==> config.mk <==
export PLATFORM = asap7
export DESIGN_NAME = mc_control
export DESIGN_NICKNAME = d
export VERILOG_FILES = /design/src/rtl/mc_control_pkg.sv /design/src/rtl/mc_control_decode.sv /design/src/rtl/mc_control.sv
export SDC_FILE = /design/constraint.sdc
export NUM_CORES = 1
export LEC_CHECK = 0
export ABC_AREA = 1
export BUFFER_PORTS_ARGS = -buffer_cell BUFx2_ASAP7_75t_R
export CORE_UTILIZATION = 48
export CORNER = TC
export DETAILED_ROUTE_END_ITERATION = 6
export PLACE_DENSITY = 0.82
export SYNTH_ARGS = -nofsm -noshare
export SYNTH_HDL_FRONTEND = slang
export SYNTH_SLANG_ARGS = --single-unit
==> constraint.sdc <==
# times in ps, capacitances in fF
create_clock -name clk -period 266 [get_ports clk]
set_input_delay 53.2 -clock clk [delete_from_list [all_inputs] [get_ports clk]]
set_output_delay 53.2 -clock clk [all_outputs]
set_load 3 [all_outputs]
==> src/rtl/mc_control_pkg.sv <==
// rtl/mc_control_pkg.sv - shared encodings for the multi-cycle MIPS control FSM
package mc_control_pkg;

  typedef enum logic [3:0] {
    IDLE     = 4'd0,
    FETCH    = 4'd1,
    DECODE   = 4'd2,
    EXEC_R   = 4'd3,
    WB_R     = 4'd4,
    EXEC_I   = 4'd5,
    WB_I     = 4'd6,
    MEM_ADDR = 4'd7,
    MEM_RD   = 4'd8,
    WB_MEM   = 4'd9,
    MEM_WR   = 4'd10,
    BRANCH   = 4'd11,
    JUMP     = 4'd12,
    JAL      = 4'd13,
    JR       = 4'd14
  } state_t;

  // Instruction classes produced by the decoder; the FSM dispatches on these.
  typedef enum logic [3:0] {
    CLS_R       = 4'd0,
    CLS_JR      = 4'd1,
    CLS_LOAD    = 4'd2,
    CLS_STORE   = 4'd3,
    CLS_BRANCH  = 4'd4,
    CLS_JUMP    = 4'd5,
    CLS_JAL     = 4'd6,
    CLS_IMM     = 4'd7,
    CLS_ILLEGAL = 4'd8
  } instr_class_t;

  localparam logic [5:0] OP_RTYPE  = 6'b000000;
  localparam logic [5:0] OP_REGIMM = 6'b000001;
  localparam logic [5:0] OP_J      = 6'b000010;
  localparam logic [5:0] OP_JAL    = 6'b000011;
  localparam logic [5:0] OP_BEQ    = 6'b000100;
  localparam logic [5:0] OP_BNE    = 6'b000101;
  localparam logic [5:0] OP_BLEZ   = 6'b000110;
  localparam logic [5:0] OP_BGTZ   = 6'b000111;
  localparam logic [5:0] OP_ADDI   = 6'b001000;
  localparam logic [5:0] OP_ADDIU  = 6'b001001;
  localparam logic [5:0] OP_SLTI   = 6'b001010;
  localparam logic [5:0] OP_ANDI   = 6'b001100;
  localparam logic [5:0] OP_ORI    = 6'b001101;
  localparam logic [5:0] OP_LW     = 6'b100011;
  localparam logic [5:0] OP_SW     = 6'b101011;

  localparam logic [5:0] FN_JR     = 6'b001000;
  localparam logic [4:0] RT_BLTZ   = 5'd0;
  localparam logic [4:0] RT_BGEZ   = 5'd1;

  localparam logic [3:0] ALU_AND   = 4'd0;
  localparam logic [3:0] ALU_OR    = 4'd1;
  localparam logic [3:0] ALU_ADD   = 4'd2;
  localparam logic [3:0] ALU_SUB   = 4'd6;
  localparam logic [3:0] ALU_SLT   = 4'd7;
  localparam logic [3:0] ALU_FUNCT = 4'd15;

  localparam logic [3:0] B_NONE    = 4'd0;
  localparam logic [3:0] B_EQ      = 4'd1;
  localparam logic [3:0] B_NE      = 4'd2;
  localparam logic [3:0] B_GTZ     = 4'd3;
  localparam logic [3:0] B_LEZ     = 4'd4;
  localparam logic [3:0] B_GEZ     = 4'd5;
  localparam logic [3:0] B_LTZ     = 4'd6;

endpackage

==> src/rtl/mc_control_decode.sv <==
// rtl/mc_control_decode.sv - opcode decoder: instruction class, branch condition, immediate ALU op
module mc_decode
  import mc_control_pkg::*;
(
  input  logic [31:0]  instr,
  output instr_class_t cls,
  output logic [3:0]   branch_op,
  output logic [3:0]   imm_alu_op
);

  logic [5:0] op;
  logic [4:0] rt;
  logic [5:0] funct;
  logic       unused_bits;

  assign op          = instr[31:26];
  assign rt          = instr[20:16];
  assign funct       = instr[5:0];
  assign unused_bits = ^{instr[25:21], instr[15:6]};

  // Classify the opcode; anything not listed falls through as illegal.
  always_comb begin
    cls        = CLS_ILLEGAL;
    branch_op  = B_NONE;
    imm_alu_op = ALU_ADD;
    case (op)
      OP_RTYPE:  cls = (funct == FN_JR) ? CLS_JR : CLS_R;
      OP_LW:     cls = CLS_LOAD;
      OP_SW:     cls = CLS_STORE;
      OP_BEQ:    begin cls = CLS_BRANCH; branch_op = B_EQ;  end
      OP_BNE:    begin cls = CLS_BRANCH; branch_op = B_NE;  end
      OP_BLEZ:   begin cls = CLS_BRANCH; branch_op = B_LEZ; end
      OP_BGTZ:   begin cls = CLS_BRANCH; branch_op = B_GTZ; end
      OP_REGIMM: begin
        if (rt == RT_BLTZ) begin
          cls       = CLS_BRANCH;
          branch_op = B_LTZ;
        end else if (rt == RT_BGEZ) begin
          cls       = CLS_BRANCH;
          branch_op = B_GEZ;
        end
      end
      OP_J:      cls = CLS_JUMP;
      OP_JAL:    cls = CLS_JAL;
      OP_ADDI,
      OP_ADDIU:  begin cls = CLS_IMM; imm_alu_op = ALU_ADD; end
      OP_ANDI:   begin cls = CLS_IMM; imm_alu_op = ALU_AND; end
      OP_ORI:    begin cls = CLS_IMM; imm_alu_op = ALU_OR;  end
      OP_SLTI:   begin cls = CLS_IMM; imm_alu_op = ALU_SLT; end
      default:   cls = CLS_ILLEGAL;
    endcase
  end

endmodule

==> src/rtl/mc_control.sv <==
// rtl/mc_control.sv - multi-cycle MIPS main control state machine
module mc_control
  import mc_control_pkg::*;
#(
  parameter int WAIT_MAX = 15
) (
  input  logic        clk,
  input  logic        reset,
  input  logic [31:0] instr,
  input  logic        mem_ready,
  output logic        mem_req,
  output logic        mem_we,
  output logic        iord,
  output logic        ir_write,
  output logic        pc_write,
  output logic        branch,
  output logic [3:0]  branch_op,
  output logic [1:0]  pc_src,
  output logic        reg_write,
  output logic [1:0]  reg_dst,
  output logic [1:0]  mem_to_reg,
  output logic        alu_src_a,
  output logic [1:0]  alu_src_b,
  output logic [3:0]  alu_op,
  output logic        illegal,
  output logic        mem_timeout,
  output logic [3:0]  state_dbg
);

  localparam int            CW      = $clog2(WAIT_MAX + 1);
  localparam logic [CW-1:0] CNT_MAX = CW'(WAIT_MAX);
  localparam logic [CW-1:0] CNT_PRE = CW'(WAIT_MAX - 1);

  state_t       state, next_state;
  instr_class_t cls;
  logic [3:0]   dec_branch_op;
  logic [3:0]   imm_alu_op;
  logic [CW-1:0] wait_cnt;
  logic         access;

  mc_decode u_decode (
    .instr      (instr),
    .cls        (cls),
    .branch_op  (dec_branch_op),
    .imm_alu_op (imm_alu_op)
  );

  assign access    = (state == FETCH) || (state == MEM_RD) || (state == MEM_WR);
  assign state_dbg = state;

  // State register; reset parks the machine in IDLE, which drops every output at once.
  always_ff @(posedge clk or posedge reset) begin
    if (reset) state <= IDLE;
    else       state <= next_state;
  end

  // Memory wait counter and one-shot timeout flag; every access leaves on mem_ready, so that clears it.
  always_ff @(posedge clk or posedge reset) begin
    if (reset) begin
      wait_cnt    <= '0;
      mem_timeout <= 1'b0;
    end else begin
      mem_timeout <= access && !mem_ready && (wait_cnt == CNT_PRE);
      if (!access || mem_ready) wait_cnt <= '0;
      else if (wait_cnt != CNT_MAX) wait_cnt <= wait_cnt + 1'b1;
    end
  end

  // Next-state and Moore outputs; only FETCH's ir_write/pc_write look at mem_ready.
  always_comb begin
    next_state = state;
    mem_req    = 1'b0;
    mem_we     = 1'b0;
    iord       = 1'b0;
    ir_write   = 1'b0;
    pc_write   = 1'b0;
    branch     = 1'b0;
    branch_op  = B_NONE;
    pc_src     = 2'd0;
    reg_write  = 1'b0;
    reg_dst    = 2'd0;
    mem_to_reg = 2'd0;
    alu_src_a  = 1'b0;
    alu_src_b  = 2'd0;
    alu_op     = 4'd0;
    illegal    = 1'b0;
    case (state)
      IDLE: next_state = FETCH;
      FETCH: begin
        mem_req   = 1'b1;
        alu_src_b = 2'd1;
        alu_op    = ALU_ADD;
        ir_write  = mem_ready;
        pc_write  = mem_ready;
        if (mem_ready) next_state = DECODE;
      end
      DECODE: begin
        alu_src_b = 2'd3;
        alu_op    = ALU_ADD;
        case (cls)
          CLS_R:                next_state = EXEC_R;
          CLS_JR:               next_state = JR;
          CLS_LOAD, CLS_STORE:  next_state = MEM_ADDR;
          CLS_BRANCH:           next_state = BRANCH;
          CLS_JUMP:             next_state = JUMP;
          CLS_JAL:              next_state = JAL;
          CLS_IMM:              next_state = EXEC_I;
          default: begin
            illegal    = 1'b1;
            next_state = FETCH;
          end
        endcase
      end
      EXEC_R: begin
        alu_src_a  = 1'b1;
        alu_op     = ALU_FUNCT;
        next_state = WB_R;
      end
      WB_R: begin
        reg_write  = 1'b1;
        reg_dst    = 2'd1;
        next_state = FETCH;
      end
      EXEC_I: begin
        alu_src_a  = 1'b1;
        alu_src_b  = 2'd2;
        alu_op     = imm_alu_op;
        next_state = WB_I;
      end
      WB_I: begin
        reg_write  = 1'b1;
        next_state = FETCH;
      end
      MEM_ADDR: begin
        alu_src_a  = 1'b1;
        alu_src_b  = 2'd2;
        alu_op     = ALU_ADD;
        next_state = (cls == CLS_STORE) ? MEM_WR : MEM_RD;
      end
      MEM_RD: begin
        mem_req = 1'b1;
        iord    = 1'b1;
        if (mem_ready) next_state = WB_MEM;
      end
      WB_MEM: begin
        reg_write  = 1'b1;
        mem_to_reg = 2'd1;
        next_state = FETCH;
      end
      MEM_WR: begin
        mem_req = 1'b1;
        mem_we  = 1'b1;
        iord    = 1'b1;
        if (mem_ready) next_state = FETCH;
      end
      BRANCH: begin
        branch     = 1'b1;
        branch_op  = dec_branch_op;
        alu_src_a  = 1'b1;
        alu_op     = ALU_SUB;
        pc_src     = 2'd1;
        next_state = FETCH;
      end
      JUMP: begin
        pc_write   = 1'b1;
        pc_src     = 2'd2;
        next_state = FETCH;
      end
      JAL: begin
        pc_write   = 1'b1;
        pc_src     = 2'd2;
        reg_write  = 1'b1;
        reg_dst    = 2'd2;
        mem_to_reg = 2'd2;
        next_state = FETCH;
      end
      JR: begin
        pc_write   = 1'b1;
        pc_src     = 2'd3;
        next_state = FETCH;
      end
      default: next_state = IDLE;
    endcase
  end

endmodule

==> asap7_excerpts/config.mk <==
# From asap7/config.mk (excerpt)
# A value set with ?= is a default, which the design's own settings replace.
export DONT_USE_CELLS          = *x1p*_ASAP7* *xp*_ASAP7*
export DONT_USE_CELLS          += SDF* ICG*
export PLACE_DENSITY ?= 0.60
export MIN_ROUTING_LAYER       ?= M2
export MIN_CLK_ROUTING_LAYER   ?= M4
export MAX_ROUTING_LAYER       ?= M7
==> asap7_excerpts/tech.lef <==
# From asap7/lef/asap7_tech_1x_201209.lef (excerpt)
LAYER M1
  TYPE ROUTING ;
  DIRECTION VERTICAL ;
  PITCH 0.036 ;
  WIDTH 0.018 ;
END M1
LAYER M2
  TYPE ROUTING ;
  DIRECTION HORIZONTAL ;
  WIDTH 0.018 ;
  PITCH 0.045 0.036 ;
END M2
LAYER M3
  TYPE ROUTING ;
  DIRECTION VERTICAL ;
  PITCH 0.036 ;
  WIDTH 0.018 ;
END M3
LAYER M4
  TYPE ROUTING ;
  DIRECTION HORIZONTAL ;
  PITCH 0.048 ;
  WIDTH 0.024 ;
END M4
LAYER M5
  TYPE ROUTING ;
  DIRECTION VERTICAL ;
  PITCH 0.048 ;
  WIDTH 0.024 ;
END M5
LAYER M6
  TYPE ROUTING ;
  DIRECTION HORIZONTAL ;
  PITCH 0.064 ;
  WIDTH 0.032 ;
END M6
LAYER M7
  TYPE ROUTING ;
  DIRECTION VERTICAL ;
  PITCH 0.064 ;
  WIDTH 0.032 ;
  TYPE ROUTING ;
  DIRECTION VERTICAL ;
END M7
# From asap7/lef/asap7sc7p5t_28_R_1x_220121a.lef (excerpt)
SITE asap7sc7p5t
  CLASS CORE ;
  SIZE 0.054 BY 0.270 ;
END asap7sc7p5t
==> asap7_excerpts/setRC.tcl <==
# From asap7/setRC.tcl (excerpt)
# kohm/um and fF/um, for estimates until the routed wires are extracted.
set_layer_rc -layer M2 -resistance 4.62311E-02 -capacitance 1.84542E-01
set_layer_rc -layer M3 -resistance 3.63251E-02 -capacitance 1.53955E-01
set_layer_rc -layer M4 -resistance 2.03083E-02 -capacitance 1.89434E-01
set_layer_rc -layer M5 -resistance 1.93005E-02 -capacitance 1.71593E-01
set_layer_rc -layer M6 -resistance 1.18619E-02 -capacitance 1.76146E-01
set_layer_rc -layer M7 -resistance 1.25311E-02 -capacitance 1.47030E-01
set_wire_rc -signal -resistance 3.23151E-02 -capacitance 1.73323E-01
set_wire_rc -clock -resistance 5.13971E-02 -capacitance 1.44549E-01
==> asap7_excerpts/cells.lib <==
/* An excerpt, not the whole library; the values are those that the flow read. It holds, for a
   selection of cell families, the type with the most instances after synthesis of run 1. It also
   covers part of the worst setup path after layout of run 1. Delay tables are given for some arcs
   of that path, cut to the rows and columns near its slews and loads. Where several tables fit an
   arc's edges, the slowest sets its delay; tables that set no delay on this path are left out.
   Further tables are examples, with their first few index points only. All files have the units and
   conditions of the first. Other cells, attributes and tables are omitted. */
/* asap7/lib/NLDM/asap7sc7p5t_AO_RVT_TT_nldm_211120.lib.gz */
library (asap7sc7p5t_AO_RVT_TT_nldm_211120) {
  delay_model : table_lookup;
  capacitive_load_unit (1,ff);
  leakage_power_unit : "1pW";
  time_unit : "1ps";
  voltage_unit : "1V";
  input_threshold_pct_fall : 50;
  input_threshold_pct_rise : 50;
  nom_temperature : 25;
  nom_voltage : 0.7;
  output_threshold_pct_fall : 50;
  output_threshold_pct_rise : 50;
  slew_lower_threshold_pct_fall : 10;
  slew_lower_threshold_pct_rise : 10;
  slew_upper_threshold_pct_fall : 90;
  slew_upper_threshold_pct_rise : 90;
  operating_conditions (PVT_0P7V_25C) {
    process : 1;
    temperature : 25;
    voltage : 0.7;
  }
  lu_table_template (delay_template_7x7_x1) {
    variable_1 : input_net_transition;
    variable_2 : total_output_net_capacitance;
  }
  cell (AO221x1_ASAP7_75t_R) {
    area : 0.1458;
    pin (Y) {
      direction : output;
      function : "(A1 * A2) + (B1 * B2) + (C)";
      max_capacitance : 46.08;
      timing () {
        related_pin : "C";
        timing_sense : positive_unate;
        timing_type : combinational;
        when : "(A1 * !A2 * B1 * !B2)";
        cell_fall (delay_template_7x7_x1) {
          index_1 ("10, 20, 40");
          index_2 ("0.72, 1.44, 2.88");
          values ( \
            "30.5744, 34.1732, 40.1273", \
            "33.0316, 36.6469, 42.5917", \
            "37.7708, 41.3825, 47.3508" \
          );
        }
      }
    }
    pin (A1) {
      direction : input;
      capacitance : 0.47191;
    }
    pin (A2) {
      direction : input;
      capacitance : 0.437606;
    }
    pin (B1) {
      direction : input;
      capacitance : 0.517836;
    }
    pin (B2) {
      direction : input;
      capacitance : 0.484954;
    }
    pin (C) {
      direction : input;
      capacitance : 0.481658;
    }
  }
}
/* asap7/lib/NLDM/asap7sc7p5t_INVBUF_RVT_TT_nldm_220122.lib.gz */
library (asap7sc7p5t_INVBUF_RVT_TT_nldm_211120) {
  lu_table_template (delay_template_7x7_x1) {
    variable_1 : input_net_transition;
    variable_2 : total_output_net_capacitance;
  }
  cell (BUFx3_ASAP7_75t_R) {
    area : 0.08748;
    pin (Y) {
      direction : output;
      function : "A";
      max_capacitance : 92.16;
      timing () {
        related_pin : "A";
        timing_sense : positive_unate;
        timing_type : combinational;
        cell_fall (delay_template_7x7_x1) {
          index_1 ("10, 20");
          index_2 ("2.88, 5.76, 11.52");
          values ( \
            "20.5664, 24.3236, 30.9962", \
            "24.2364, 27.9728, 34.4761" \
          );
        }
      }
    }
    pin (A) {
      direction : input;
      capacitance : 0.62959;
    }
  }
  cell (INVx1_ASAP7_75t_R) {
    area : 0.04374;
    leakage_power () {
      value : 51.1588;
    }
    pin (Y) {
      direction : output;
      function : "!A";
      max_capacitance : 46.08;
    }
    pin (A) {
      direction : input;
      capacitance : 0.619928;
    }
  }
  cell (INVx2_ASAP7_75t_R) {
    area : 0.05832;
    pin (Y) {
      direction : output;
      function : "!A";
      max_capacitance : 92.16;
      timing () {
        related_pin : "A";
        timing_sense : negative_unate;
        timing_type : combinational;
        cell_rise (delay_template_7x7_x1) {
          index_1 ("40, 80");
          index_2 ("1.44, 2.88");
          values ( \
            "14.8689, 20.0835", \
            "20.0249, 27.2426" \
          );
        }
      }
    }
    pin (A) {
      direction : input;
      capacitance : 1.19281;
    }
  }
}
/* asap7/lib/NLDM/asap7sc7p5t_SEQ_RVT_TT_nldm_220123.lib */
library (asap7sc7p5t_SEQ_RVT_TT_nldm_220123) {
  lu_table_template (delay_template_7x7) {
    variable_1 : input_net_transition;
    variable_2 : total_output_net_capacitance;
  }
  cell (DFFASRHQNx1_ASAP7_75t_R) {
    area : 0.37908;
    pin (QN) {
      direction : output;
      function : "IQN";
      max_capacitance : 46.08;
      timing () {
        related_pin : "CLK";
        timing_sense : non_unate;
        timing_type : rising_edge;
        cell_fall (delay_template_7x7) {
          index_1 ("10, 20");
          index_2 ("1.44, 2.88, 5.76, 11.52");
          values ( \
            "59.8579, 68.9454, 82.3745, 103.994", \
            "63.2169, 72.3062, 85.7377, 107.359" \
          );
        }
      }
    }
    pin (CLK) {
      direction : input;
      capacitance : 0.462899;
    }
    pin (D) {
      direction : input;
      capacitance : 0.561679;
    }
    pin (RESETN) {
      direction : input;
      capacitance : 0.73979;
    }
    pin (SETN) {
      direction : input;
      capacitance : 1.07945;
    }
    ff (IQN,IQNN) {
      clear : "!SETN";
      clocked_on : "CLK";
      next_state : "!D";
      preset : "!RESETN";
    }
  }
}
/* asap7/lib/NLDM/asap7sc7p5t_SIMPLE_RVT_TT_nldm_211120.lib.gz */
library (asap7sc7p5t_SIMPLE_RVT_TT_nldm_211120) {
  lu_table_template (delay_template_7x7_x1) {
    variable_1 : input_net_transition;
    variable_2 : total_output_net_capacitance;
  }
  power_lut_template (power_template_7x7_x1) {
    variable_1 : input_transition_time;
    variable_2 : total_output_net_capacitance;
  }
  cell (AND2x2_ASAP7_75t_R) {
    area : 0.08748;
    leakage_power () {
      value : 149.786;
    }
    pin (Y) {
      direction : output;
      function : "(A * B)";
      max_capacitance : 92.16;
    }
    pin (A) {
      direction : input;
      capacitance : 0.483326;
    }
    pin (B) {
      direction : input;
      capacitance : 0.526322;
    }
  }
  cell (NAND2x1_ASAP7_75t_R) {
    area : 0.08748;
    leakage_power () {
      value : 91.2355;
    }
    pin (Y) {
      direction : output;
      function : "(!A) + (!B)";
      max_capacitance : 46.08;
    }
    pin (A) {
      direction : input;
      capacitance : 0.990183;
    }
    pin (B) {
      direction : input;
      capacitance : 0.990331;
    }
  }
  cell (NOR2x1_ASAP7_75t_R) {
    area : 0.08748;
    leakage_power () {
      value : 82.0628;
    }
    pin (Y) {
      direction : output;
      function : "(!A * !B)";
      max_capacitance : 46.08;
      internal_power () {
        related_pin : "B";
        rise_power (power_template_7x7_x1) {
          index_1 ("5, 10");
          index_2 ("0.72, 1.44, 2.88");
          values ( \
            "0.228081, 0.232551, 0.235763", \
            "0.22085, 0.227728, 0.229636" \
          );
        }
      }
    }
    pin (A) {
      direction : input;
      capacitance : 1.00136;
    }
    pin (B) {
      direction : input;
      capacitance : 1.01718;
    }
  }
  cell (NOR2x2_ASAP7_75t_R) {
    area : 0.1458;
    pin (Y) {
      direction : output;
      function : "(!A * !B)";
      max_capacitance : 92.16;
      timing () {
        related_pin : "A";
        timing_sense : negative_unate;
        timing_type : combinational;
        cell_fall (delay_template_7x7_x1) {
          index_1 ("5, 10");
          index_2 ("1.44, 2.88");
          values ( \
            "8.76278, 11.2455", \
            "10.4477, 12.9059" \
          );
        }
      }
    }
    pin (A) {
      direction : input;
      capacitance : 1.93079;
    }
    pin (B) {
      direction : input;
      capacitance : 2.05083;
    }
  }
}
* Word level (Yosys, flattened, before mapping)
Index checks and enable logic that the tools add are counted. W data, S select, Z words.
Storage, ports and cells: output and inout bits 30, input bits 35, flip-flop bits (word level) 9
Operators by class: add/subtract/negate cells 1, equal/unequal tests 42, mux-type cells 32, reduce and logical (&&, ||, !) cells 26
Operator list (count):
- $pmux W4 S8 | 2
- $eq A6 B4 Y1 const B | 6
- $mux W4 | 9
- $eq A4 B3 Y1 const B | 8
- $eq A4 B4 Y1 const B | 8
- $pmux W4 S7 | 1
- $eq A6 B3 Y1 const B | 4
- $pmux W4 S5 | 1
- $eq A4 B2 Y1 const B | 4
- $pmux W4 S4 | 1
- $reduce_or A8 Y1 | 2
- $eq A6 B2 Y1 const B | 2
- $eq A6 B6 Y1 const B | 2
- $pmux W2 S3 | 2
- $reduce_or A4 Y1 | 3
- $mux W1 | 10
- $pmux W3 S3 | 1
- $reduce_or A3 Y1 | 3
- $eq A4 B1 Y1 const B | 2
- $logic_not A4 Y1 | 2
- $pmux W2 S2 | 2
- $reduce_or A2 Y1 | 4
- $eq A6 B1 Y1 const B | 1
- $logic_not A6 Y1 | 1
- 14 further kinds | 20

* Depth between registers and ports, before layout
Gate-level depths: netlist of run 1.
depth in word-level cells 8, depth in mapped cells 9, mapped depth without buffers 8

* By module
From an unflattened synthesis of run 1, not the netlist that was laid out.
Second synthesis, totals: cell total of the unflattened synthesis 177, area, all modules 19.770 um^2
Modules (own cells, without submodules):
- mc_control | times used 1, cells each 114, area each 13.020 um^2, sequential area each 3.412 um^2
- mc_decode | times used 1, cells each 63, area each 6.751 um^2, sequential area each 0.000 um^2

* Least setup slack after synthesis of run 1
No wires, ideal clock.
kind reg2out, start point register state[2] (netlist: state_dbg[2]), end point output alu_src_a, stages on the path, launching flop included 6, data required time 212.8 ps, setup slack 0.4 ps, arrival 212.4 ps, path through DFFASRHQNx1 BUFx3 INVx1 NOR2x1 AND2x2 OR4x1
Between the ends: longest elaborated chain between the ends 3
RTL lines:
- start: declaration | RTL line mc_control.sv:34 | state_t state, next_state;
- start signal: assignment | RTL line mc_control.sv:54 | else state <= next_state;
- $eq A4 B4 Y1 (tied with other cells) | RTL line mc_control.sv:87 | case (state)
- $reduce_or A4 Y1 (no source line) (*)
- $mux W1 (*) | RTL line mc_control.sv:87
- end: declaration | RTL line mc_control.sv:22 | output logic alu_src_a,
Mark *: on every way between the ends. The rest lies on a longest branch, timed or not.

* Worst setup path in the final report of run 1
start point register state[1] (netlist: state_dbg[1]), end point output alu_op[1]
Between the ends: longest elaborated chain between the ends 3
RTL lines:
- $eq A4 B1 Y1 (tied with other cells) | RTL line mc_control.sv:87
- $reduce_or A3 Y1 (no source line)
- $pmux W4 S4 (*) | RTL line mc_control.sv:87
- end: declaration | RTL line mc_control.sv:24 | output logic [3:0] alu_op,
Marks and branches as above.

* Use of the excerpt's cells after synthesis of run 1
Cells by type:
- NOR2x1 | count 27, area 2.362 um^2
- INVx1 | count 25, area 1.094 um^2
- AND2x2 | count 12, area 1.050 um^2
- NAND2x1 | count 10, area 0.875 um^2
- DFFASRHQNx1 | count 9, area 3.412 um^2
- NOR2x2 | count 2, area 0.292 um^2
- BUFx3 | count 2, area 0.175 um^2
- AO221x1 | count 1, area 0.146 um^2
- INVx2 | count 1, area 0.058 um^2
- other types (24) | count 68, area 7.480 um^2
- all cells | count 157, area 16.942 um^2

* Cell delays on the worst setup path of the routed design of run 1
Extracted parasitics: loads include the wires, and delays are computed at the effective capacitance, not at the whole load.
Launch: kind reg2out, launch clock arrival 39.0 ps
Arcs:
- DFFASRHQNx1 | pins CLK->QN, edges rise->fall, wire delay to the input 0.0 ps, input slew 18.7 ps, load 5.38 fF, arc delay 83.1 ps, output arrival 122.2 ps
- INVx2 | pins A->Y, edges fall->rise, wire delay to the input 0.8 ps, input slew 56.5 ps, load 2.38 fF, arc delay 20.9 ps, output arrival 143.8 ps
- BUFx6f | pins A->Y, edges rise->rise, wire delay to the input 0.2 ps, input slew 24.4 ps, load 3.02 fF, arc delay 20.9 ps, output arrival 164.8 ps
- NOR2x2 | pins A->Y, edges rise->fall, wire delay to the input 0.3 ps, input slew 9.2 ps, load 1.85 fF, arc delay 10.8 ps, output arrival 175.9 ps
- AO21x1 | pins A2->Y, edges fall->fall, wire delay to the input 0.2 ps, input slew 15.8 ps, load 1.93 fF, arc delay 26.7 ps, output arrival 202.9 ps
- AO221x1 | pins C->Y, edges fall->fall, wire delay to the input 0.3 ps, input slew 18.3 ps, load 0.80 fF, arc delay 33.0 ps, output arrival 236.1 ps
- BUFx3 | pins A->Y, edges fall->fall, wire delay to the input 0.1 ps, input slew 12.6 ps, load 3.42 fF, arc delay 22.0 ps, output arrival 258.2 ps
End of the path: arrival 258.6 ps, data required time 212.8 ps, setup slack -45.8 ps

==> results_dict.tcl, run 1 <==
set metrics [dict create \
    drt_iter0_drc 8 \
    synthCells 157 \
    violations "setup timing" \
    cts_buffers 3 \
    seqCellArea_sq_um 3.412 \
    status "finished with violations" \
    grtUsageTotal_pct 9.104 \
    final_common_cell "BUFx3" \
    layout_min_cycle_time_ps 311.8 \
    die_h_microns 7.941 \
    pre_cts_ws_ps -12.04 \
    gr-total-overflow 0 \
    row_count 21 \
    postRouteAntennaNets 0 \
    min_path_type "input port to async pin" \
    cts_tree "done" \
    pin_count 65 \
    ys_types 33 \
    route.detailed.drc 0 \
    die_w_microns 7.941 \
    clkLatencyLatePin_ps 39 \
    wl_per_cell_microns 1.551 \
    drive_above_1_share_pct 55.60 \
    layout_common_cells "BUFx3, BUFx2, NOR2x1" \
    drt-m2-wl_microns 138 \
    dr_total_vias 1703 \
    rsz0062_at_grt "true" \
    crit_required_ps 213 \
    core_sq_um 33.37 \
    p_leak_nw 30.72 \
    fin_crit_sh_pct 117.2 \
    yosysSeqAreaShare_pct 20.14 \
    wl_m3_microns 273 \
    n_fill_cell 149 \
    p_per_area_nw_per_um2 18400 \
    initial_utilization_pct 50.76 \
    rr_worst_depth 8 \
    totalWireLength_microns 467 \
    synth_warnings 1 \
    antenna_cells 0 \
    startpoint_type "flip-flop" \
    port_buffers 48 \
    grt_pass1_wl_microns 707 \
    clock-root-buffer "BUFx2" \
    setup_viol 26 \
    hold_violations 0 \
    finalWeightedCongestion 0.4771 \
    tightest_slew_ps 74.51 \
    critPathMaxFanout 4 \
    cts_buffer_depth 2 \
    reg2reg_to "wait_cnt[1]" \
    cp.arrival_ps 259 \
    vdd_drop_max_v 0.01993 \
    finalMaxSlewViolations 0 \
    dpl.hpwl_microns 336.9 \
    cts_hold_buf 0 \
    grt_pass1_vias 1725 \
    dr.pass1.iters 3 \
    criticalPathCategory "flip-flop to primary output" \
    reg2reg_from "state_dbg[1]" \
    netlist_area_sq_um 16.94 \
    numClockSinks 9 \
    grt_max_degree 10 \
    fin_nets 295 \
    die-area_sq_um 63.06 \
    drv_cap 0 \
    critPathCaptureType "primary output" \
    fmax_mhz 3207 \
    multiInputGateArea_sq_um 11.77 \
    area_growth_pct 66.52 \
    routed_via_density 5.658 \
    r2r_slack_ps -8 \
    wl_m4_microns 38 \
    h-tree-depth 1 \
    skew_ps 2.849 \
    layout_setup_ws_ps -45.84 \
    clk_pin_slew_ps 19 \
    postSynthAreaPerCell_sq_um 0.1079 \
    ys_seq_elements 9 \
    maxSlewHeadroom_pct 76.72 \
    utilization_pct 84.53 \
]
## metal layers
layer | up-vias | track usage [%] | share of wire (%)
M7 | - | 0 | 0
M6 | 0 | 0 | 0
M5 | 0 | 2.857 | 3.6
M4 | 34 | 3.099 | 8.1
M3 | 90 | 22.48 | 58
M2 | 887 | 15.12 | 30
M1 | 692 | - | -
## synthesized netlist by cell type (all sizes together)
master | count | area (sq um)
INV | 28 | 1.414
OA211 | 2 | 0.2333
OAI21 | 4 | 0.4666
BUF | 9 | 1.094
AO21 | 10 | 0.8894
TIEHI | 1 | 0.04374
TIELO | 1 | 0.04374
AND2 | 13 | 1.196
OR4 | 3 | 0.3062
AND3 | 14 | 1.254
OAI22 | 1 | 0.1458
NAND3 | 2 | 0.3208
DFFASRHQN | 9 | 3.412
AOI21 | 5 | 0.5832
OA21 | 6 | 0.6124
AND4 | 1 | 0.1021
NAND2 | 11 | 1.021
NOR3 | 3 | 0.4811
AOI211 | 2 | 0.3499
OR3 | 2 | 0.1750
NOR2 | 29 | 2.654
AO221 | 1 | 0.1458
## sequential cells by signal (all words and copies together), names as in the netlist
register and count:
mem_timeout 1, state_dbg 4, wait_cnt 4
## through the flow
stage                     total power [W]  TNS, ps  std cells  area [sq um]  hold slack, ps
after global placement          0.0003781   -41.35        286         24.60           70.99
after floorplan                 0.0002820        0        165         17.29           50.79
after global routing            0.0005363   -883.8        301         28.21           27.37
after detailed placement        0.0003806   -45.42        286         24.60           71.83
after CTS                       0.0004748   -533.4        297         27.09           26.60
final                           0.0005191   -688.2        301         28.21           26.35
## report_power, final
group	total, W	internal, W	leakage (nW)	switching [W]
Clock	0.0000292	0.0000152	0.273	0.0000140
Sequential	0.0000560	0.0000448	1.38	0.0000113
Combinational	0.000434	0.000228	29.1	0.000206
Total	0.000519	0.000288	30.7	0.000231
## worst max path at each step
| stage | startpoint | end | slack, ps | cells after the start |
|---|---|---|---|---|
| floorplan | state_dbg[2] | alu_src_a | 0.4 | 5 |
| global placement | instr[30] | branch_op[1] | -10 | 9 |
| detailed placement | instr[30] | branch_op[0] | -12 | 9 |
| CTS | state_dbg[0] | alu_op[1] | -39 | 7 |
| global route | state_dbg[1] | alu_op[1] | -53 | 6 |
| finish | state_dbg[1] | alu_op[1] | -46 | 6 |
## worst max-delay path, stage by stage (launching register included)
cell	delay, ps
DFFASRHQNx1	83
INVx2	21
BUFx6f	21
NOR2x2	11
AO21x1	27
AO221x1	33
BUFx3	22
## area by class of cell
class	count	area share (%)
timing repair buffer	99	34.01
multi-input combinational	109	41.71
tap	42	4.341
inverter	28	5.271
sequential	9	12.09
tie	10	1.550
clock buffer	4	1.034
## kinds of logic (layout without fill, tap and decap cells)
family / count (synthesis) / after routing / synth area share [%]
AND/OR/NAND/NOR: 78 / 78 / 44.32
flip-flops: 9 / 9 / 20.14
buffers and inverters: 37 / 131 / 14.80
AO/OA/AOI/OAI: 31 / 31 / 20.22
other: 2 / 10 / 0.5164
## timing repair
action,CTS,global route
pin swaps,6,9
resized for setup,46,18
setup buffers,7,4
setup endpoints to repair,22,29
(Power assumes the default switching activity.)
==> run 2, diff against run 1 <==
--- a/config.mk
+++ b/config.mk
@@ -7,10 +7,12 @@
 export LEC_CHECK = 0
 export ABC_AREA = 1
 export BUFFER_PORTS_ARGS = -buffer_cell BUFx2_ASAP7_75t_R
-export CORE_UTILIZATION = 48
+export CORE_UTILIZATION = 50
 export CORNER = TC
 export DETAILED_ROUTE_END_ITERATION = 6
 export PLACE_DENSITY = 0.82
 export SYNTH_ARGS = -nofsm -noshare
 export SYNTH_HDL_FRONTEND = slang
+export SYNTH_HIERARCHICAL = 1
+export SYNTH_MINIMUM_KEEP_SIZE = 0
 export SYNTH_SLANG_ARGS = --single-unit
==> results_dict.tcl, run 2 <==
set metrics [dict create \
    status "finished with violations" \
    violations "setup timing" \
    drt_iter0_drc 11 \
    yosysSeqAreaShare_pct 17.26 \
    path_delay_family "buffers and inverters" \
    layout_common_cells "BUFx3, BUFx2, NOR2x1" \
    layout_setup_ws_ps -41.57 \
    p_seq_share_pct 9.3 \
    fmax_mhz 3251 \
    grt_pass1_vias 1897 \
    antenna_cells 0 \
    drive_above_1_share_pct 58.42 \
    clk_pin_slew_ps 20 \
    gr-total-overflow 0 \
    skew_ps 2.999 \
    async_flop_share_pct 100.0 \
    criticalPathCategory "flip-flop to primary output" \
    pwr-share-clk_pct 5.2 \
    wl_m4_microns 69 \
    area_growth_pct 64.46 \
    min_path_type "input port to async pin" \
    hold_violations 0 \
    synth_top_area_share_pct 17.26 \
    pre_cts_ws_ps -29.74 \
    yosysMostFrequentCell "NOR2x1" \
    synthCells 177 \
    die_w_microns 8.288 \
    die-area_sq_um 68.69 \
    synth_area_leader_cell "DFFASRHQNx1" \
    postSynthAreaPerCell_sq_um 0.1117 \
    p_per_area_nw_per_um2 18050 \
    critPathCaptureType "primary output" \
    cts_buffer_depth 2 \
    post_dp_cell_area_sq_um 27.19 \
    cts_tree "done" \
    cts_hold_buf 0 \
    max_stage_delay_ps 64 \
    cp_common_cell "BUFx6f" \
    grtUsageTotal_pct 10.55 \
    ys_types 32 \
    startpoint_type "flip-flop" \
    wl_m3_microns 350 \
    drt-m2-wl_microns 207 \
    drv_cap 0 \
    critPathMaxFanout 6 \
    cts_buffers 3 \
    totalWireLength_microns 658 \
    routed_via_density 5.955 \
    postRouteAntennaNets 0 \
    synth_warnings 33 \
    final_common_cell "BUFx3" \
    yosys-top-cells-count "NOR2x1, NAND2x1, INVx1" \
    vdd_drop_max_v 0.004760 \
    fin_crit_sh_pct 115.6 \
    grt_pass1_wl_microns 903 \
    tightest_slew_ps 75.19 \
    p_sw_w 0.0002853 \
    dpl.hpwl_microns 373.6 \
    grt_max_degree 10 \
    synth.area.top_cells "DFFASRHQNx1, NOR2x1, NAND2x1" \
    dr.pass1.iters 3 \
    cpMaxStageDelayCell "DFFASRHQNx1" \
    combPwrFrac_pct 85.5 \
    synth-main-ff-cell "DFFASRHQNx1" \
    initial_utilization_pct 53.60 \
    dr_total_vias 1995 \
    p_leak_nw 33.21 \
    intPower_w 0.0003017 \
    path_buf_inv 4 \
    clkLatencyLatePin_ps 40 \
    wl_per_cell_microns 1.964 \
    swShare_pct 48.60 \
    holdWs_ps 24.99 \
    ys_seq_elements 9 \
    h-tree-depth 1 \
    clock-root-buffer "BUFx2" \
    utilization_pct 88.14 \
    total_power_w 0.0005870 \
    finalMaxSlewViolations 0 \
    finalWeightedCongestion 0.5029 \
    numClockSinks 9 \
    netlist_area_sq_um 19.77 \
    setup_viol 27 \
    crit_required_ps 213 \
    core_sq_um 36.89 \
    die_h_microns 8.288 \
    rsz0062_at_grt "true" \
    fin_nets 327 \
    pin_count 65 \
    maxSlewHeadroom_pct 76.50 \
    port_buffers 48 \
    cp.arrival_ps 254 \
    layout_min_cycle_time_ps 307.6 \
    row_count 22 \
    cp_cell_sequence "BUFx6f > NOR2x1 > INVx2 > BUFx6f > NOR2x2 > AND2x2 > BUFx2" \
    final_area_sq_um 32.51 \
    route.detailed.drc 0 \
]
-- run 2: cell types whose count changed after synthesis, moves of 5 or more --
| cell | change |
|---|---|
| NAND2x1 | +12 |
| OAI21x1 | +10 |
| AND3x1 | -9 |
| INVx1 | -5 |
| NAND3x1 | +5 |
-- run 2: timing repair --
action | CTS | global route
hold endpoints to repair | 0 | 0
gates resized for setup | 43 | 20
setup buffers | 24 | 8
pin swaps | 11 | 10
endpoints found under the setup margin | 24 | 27
-- run 2: layout make-up --
cell class / instances / area, sq um
Clock buffer: 4 / 0.2916
Tie cell: 11 / 0.4811
Multi-Input combinational cell: 130 / 15.25
Timing Repair Buffer: 108 / 10.18
Sequential cell: 9 / 3.412
Tap cell: 44 / 1.283
Fill cell: 126 / 4.374
Inverter: 29 / 1.618
-- run 2: final timing paths --
kind                              start      endpoint  slack [ps]  depth (start not counted)
min in group clk              mem_ready  state_dbg[0]          54                          3
max                        state_dbg[1]  branch_op[0]         -42                          7
min                               reset  state_dbg[0]          25                          2
min reg2reg                 wait_cnt[3]   wait_cnt[2]          72                          2
max reg2reg                state_dbg[0]  state_dbg[1]          -2                          7
max in group asynchronous         reset   wait_cnt[0]         219                          2
-- run 2: logic make-up (layout without fill, tap and decap cells) --
| group | count (synthesis) | count (layout) | synth area share, % |
|---|---|---|---|
| and+or+nand+nor | 93 | 93 | 50.29 |
| other | 2 | 11 | 0.4425 |
| DFF | 9 | 9 | 17.26 |
| buffers and inverters | 36 | 141 | 11.65 |
| AOI/OAI and AO/OA | 37 | 37 | 20.35 |
-- run 2: routing by layer --
metal | GRT usage, % | part of all wire (%)
M7 | 0 | 0
M6 | 0 | 0
M5 | 4.089 | 4.7
M4 | 2.498 | 10
M3 | 23.54 | 53
M2 | 20.88 | 31
-- run 2: through the flow --
step                TNS [ps]  instances
floorplan                  0        186
global placement      -142.0        302
detailed placement    -170.4        302
CTS                   -396.0        330
global route          -743.8        335
finish                -569.2        335
-- run 2: power by group through the flow --
stage                     sequential (W)  combinational (W)   clock, W
final                          0.0000548           0.000502  0.0000305
after global routing           0.0000555           0.000516  0.0000322
after CTS                      0.0000537           0.000450  0.0000304
after detailed placement       0.0000582           0.000333          0
after global placement         0.0000576           0.000330          0
after floorplan                0.0000556           0.000237          0
==> run 3, diff against run 2 <==
--- a/config.mk
+++ b/config.mk
@@ -7,6 +7,7 @@
 export LEC_CHECK = 0
 export ABC_AREA = 1
 export BUFFER_PORTS_ARGS = -buffer_cell BUFx2_ASAP7_75t_R
+export CAP_MARGIN = 40
 export CORE_UTILIZATION = 50
 export CORNER = TC
 export DETAILED_ROUTE_END_ITERATION = 6
==> constraint.sdc (replaced) <==
# times in ps, capacitances in fF
create_clock -name clk -period 290 [get_ports clk]
set_input_delay 58 -clock clk [delete_from_list [all_inputs] [get_ports clk]]
set_output_delay 58 -clock clk [all_outputs]
set_load 3 [all_outputs]
==> results_dict.tcl, run 3 (synthesis gave the netlist of run 2 again) <==
set metrics [dict create \
    critPathMaxFanout 5 \
    cts_buffer_depth 2 \
    tightest_slew_ps 76.48 \
    dr_total_vias 1814 \
    row_count 22 \
    skew_ps 1.996 \
    pre_cts_ws_ps -1.960 \
    finalWeightedCongestion 0.4854 \
    route.detailed.drc 0 \
    wl_m4_microns 43 \
    drive_above_1_share_pct 53.45 \
    combPwrFrac_pct 84.4 \
    area_growth_pct 53.99 \
    setup_viol 13 \
    crit_required_ps 232 \
    top_layer_used "M5" \
    cp.arrival_ps 243 \
    stdcell_count 319 \
    p_seq_share_pct 10.0 \
    grtUsageTotal_pct 8.170 \
    fin_nets 311 \
    dpl.hpwl_microns 341.7 \
    crit_cells 6 \
    min_path_type "input port to async pin" \
    wl_per_cell_microns 1.558 \
    core_sq_um 36.89 \
    cp_common_cell "BUFx6f" \
    p_leak_nw 30.39 \
    initial_utilization_pct 53.60 \
    status "finished with violations" \
    hold_violations 0 \
    clkLatencyLatePin_ps 39 \
    n_fill_cell 134 \
    die_h_microns 8.288 \
    vdd_drop_max_v 0.005544 \
    max_stage_delay_ps 69 \
    die-area_sq_um 68.69 \
    wl_m3_microns 273 \
    layout_setup_ws_ps -11.15 \
    cts_hold_buf 0 \
    cts_buffers 3 \
    layout_common_cells "BUFx3, BUFx2, NOR2x1" \
    cts_tree "done" \
    total_power_w 0.0004866 \
    grt_max_degree 10 \
    pin_count 65 \
    path_delay_family "buffers and inverters" \
    fmax_mhz 3321 \
    postRouteAntennaNets 0 \
    die_w_microns 8.288 \
    rsz0062_at_grt "true" \
    port_buffers 48 \
    totalWireLength_microns 497 \
    finalMaxSlewViolations 0 \
    p_sw_w 0.0002401 \
    grt_pass1_vias 1661 \
    cp_cell_sequence "BUFx6f > BUFx3 > NOR2x1 > INVx1 > OA21x2 > BUFx6f" \
    startpoint_type "flip-flop" \
    dp_cells 292 \
    cpMaxStageDelayCell "DFFASRHQNx1" \
    p_per_area_nw_per_um2 15980 \
    gr-total-overflow 0 \
    numClockSinks 9 \
    drv_cap 0 \
    grt_pass1_wl_microns 720 \
    pwr-share-clk_pct 5.6 \
    rr_worst_depth 6 \
    layout_min_cycle_time_ps 301.1 \
    clk_pin_slew_ps 18 \
    h-tree-depth 1 \
    swShare_pct 49.34 \
    clock-root-buffer "BUFx2" \
    drt-m2-wl_microns 157 \
    fin_crit_sh_pct 103.8 \
    final_common_cell "BUFx3" \
    multiInputGateArea_sq_um 14.74 \
    seqCellArea_sq_um 3.412 \
    critPathCaptureType "primary output" \
    antenna_cells 0 \
    violations "setup timing" \
    criticalPathCategory "flip-flop to primary output" \
    path_buf_inv 4 \
    intPower_w 0.0002465 \
    maxSlewHeadroom_pct 76.10 \
    dr.pass1.iters 2 \
    utilization_pct 82.53 \
    routed_via_density 5.687 \
    drt_iter0_drc 13 \
]
[run 3: per-layer routing]
| metal | global-route usage (%) | up-vias |
|---|---|---|
| M2 | 15.25 | 949 |
| M5 | 1.597 | 0 |
| M4 | 3.534 | 31 |
| M6 | 0 | 0 |
| M3 | 18.93 | 98 |
| M7 | 0 | - |
| M1 | - | 736 |
[run 3: path summary, 6_finish.rpt]
check / from / slack (ps) / endpoint
min in group clk: mem_ready / 59 / state_dbg[0]
min: reset / 32 / wait_cnt[1]
min reg2reg: wait_cnt[2] / 71 / wait_cnt[2]
max in group asynchronous: reset / 238 / state_dbg[1]
max: state_dbg[0] / -11 / reg_write
max reg2reg: state_dbg[1] / 49 / wait_cnt[1]
[run 3: power groups by stage]
stage	Clock [W]	Sequential [W]	Combinational (W)
after floorplan	0	0.0000510	0.000217
after detailed placement	0	0.0000534	0.000290
after global placement	0	0.0000531	0.000288
after CTS	0.0000271	0.0000480	0.000353
after global routing	0.0000289	0.0000494	0.000424
final	0.0000271	0.0000488	0.000411
[run 3: per-stage QoR]
step                hold slack [ps]  area, sq um  TNS (ps)
global route                  31.87        30.44    -191.6
finish                        31.66        30.44    -65.04
global placement              69.60        26.19    -3.860
detailed placement            71.59        26.19    -4.139
CTS                           32.42        28.12    -16.81
floorplan                     55.59        20.16         0
[run 3: area by class of cell]
class | instances | area share, %
flip-flops and latches | 9 | 11.21
inverters | 29 | 5.220
tie cells | 11 | 1.580
well taps | 44 | 4.215
multi-input cells | 130 | 48.42
clock buffers | 4 | 0.9579
repair buffers | 92 | 28.40
[run 3: repair_timing]
item | CTS | global route
pin swaps | 4 | 12
setup endpoints to repair | 18 | 18
resized for setup | 16 | 29
setup buffers | 12 | 11
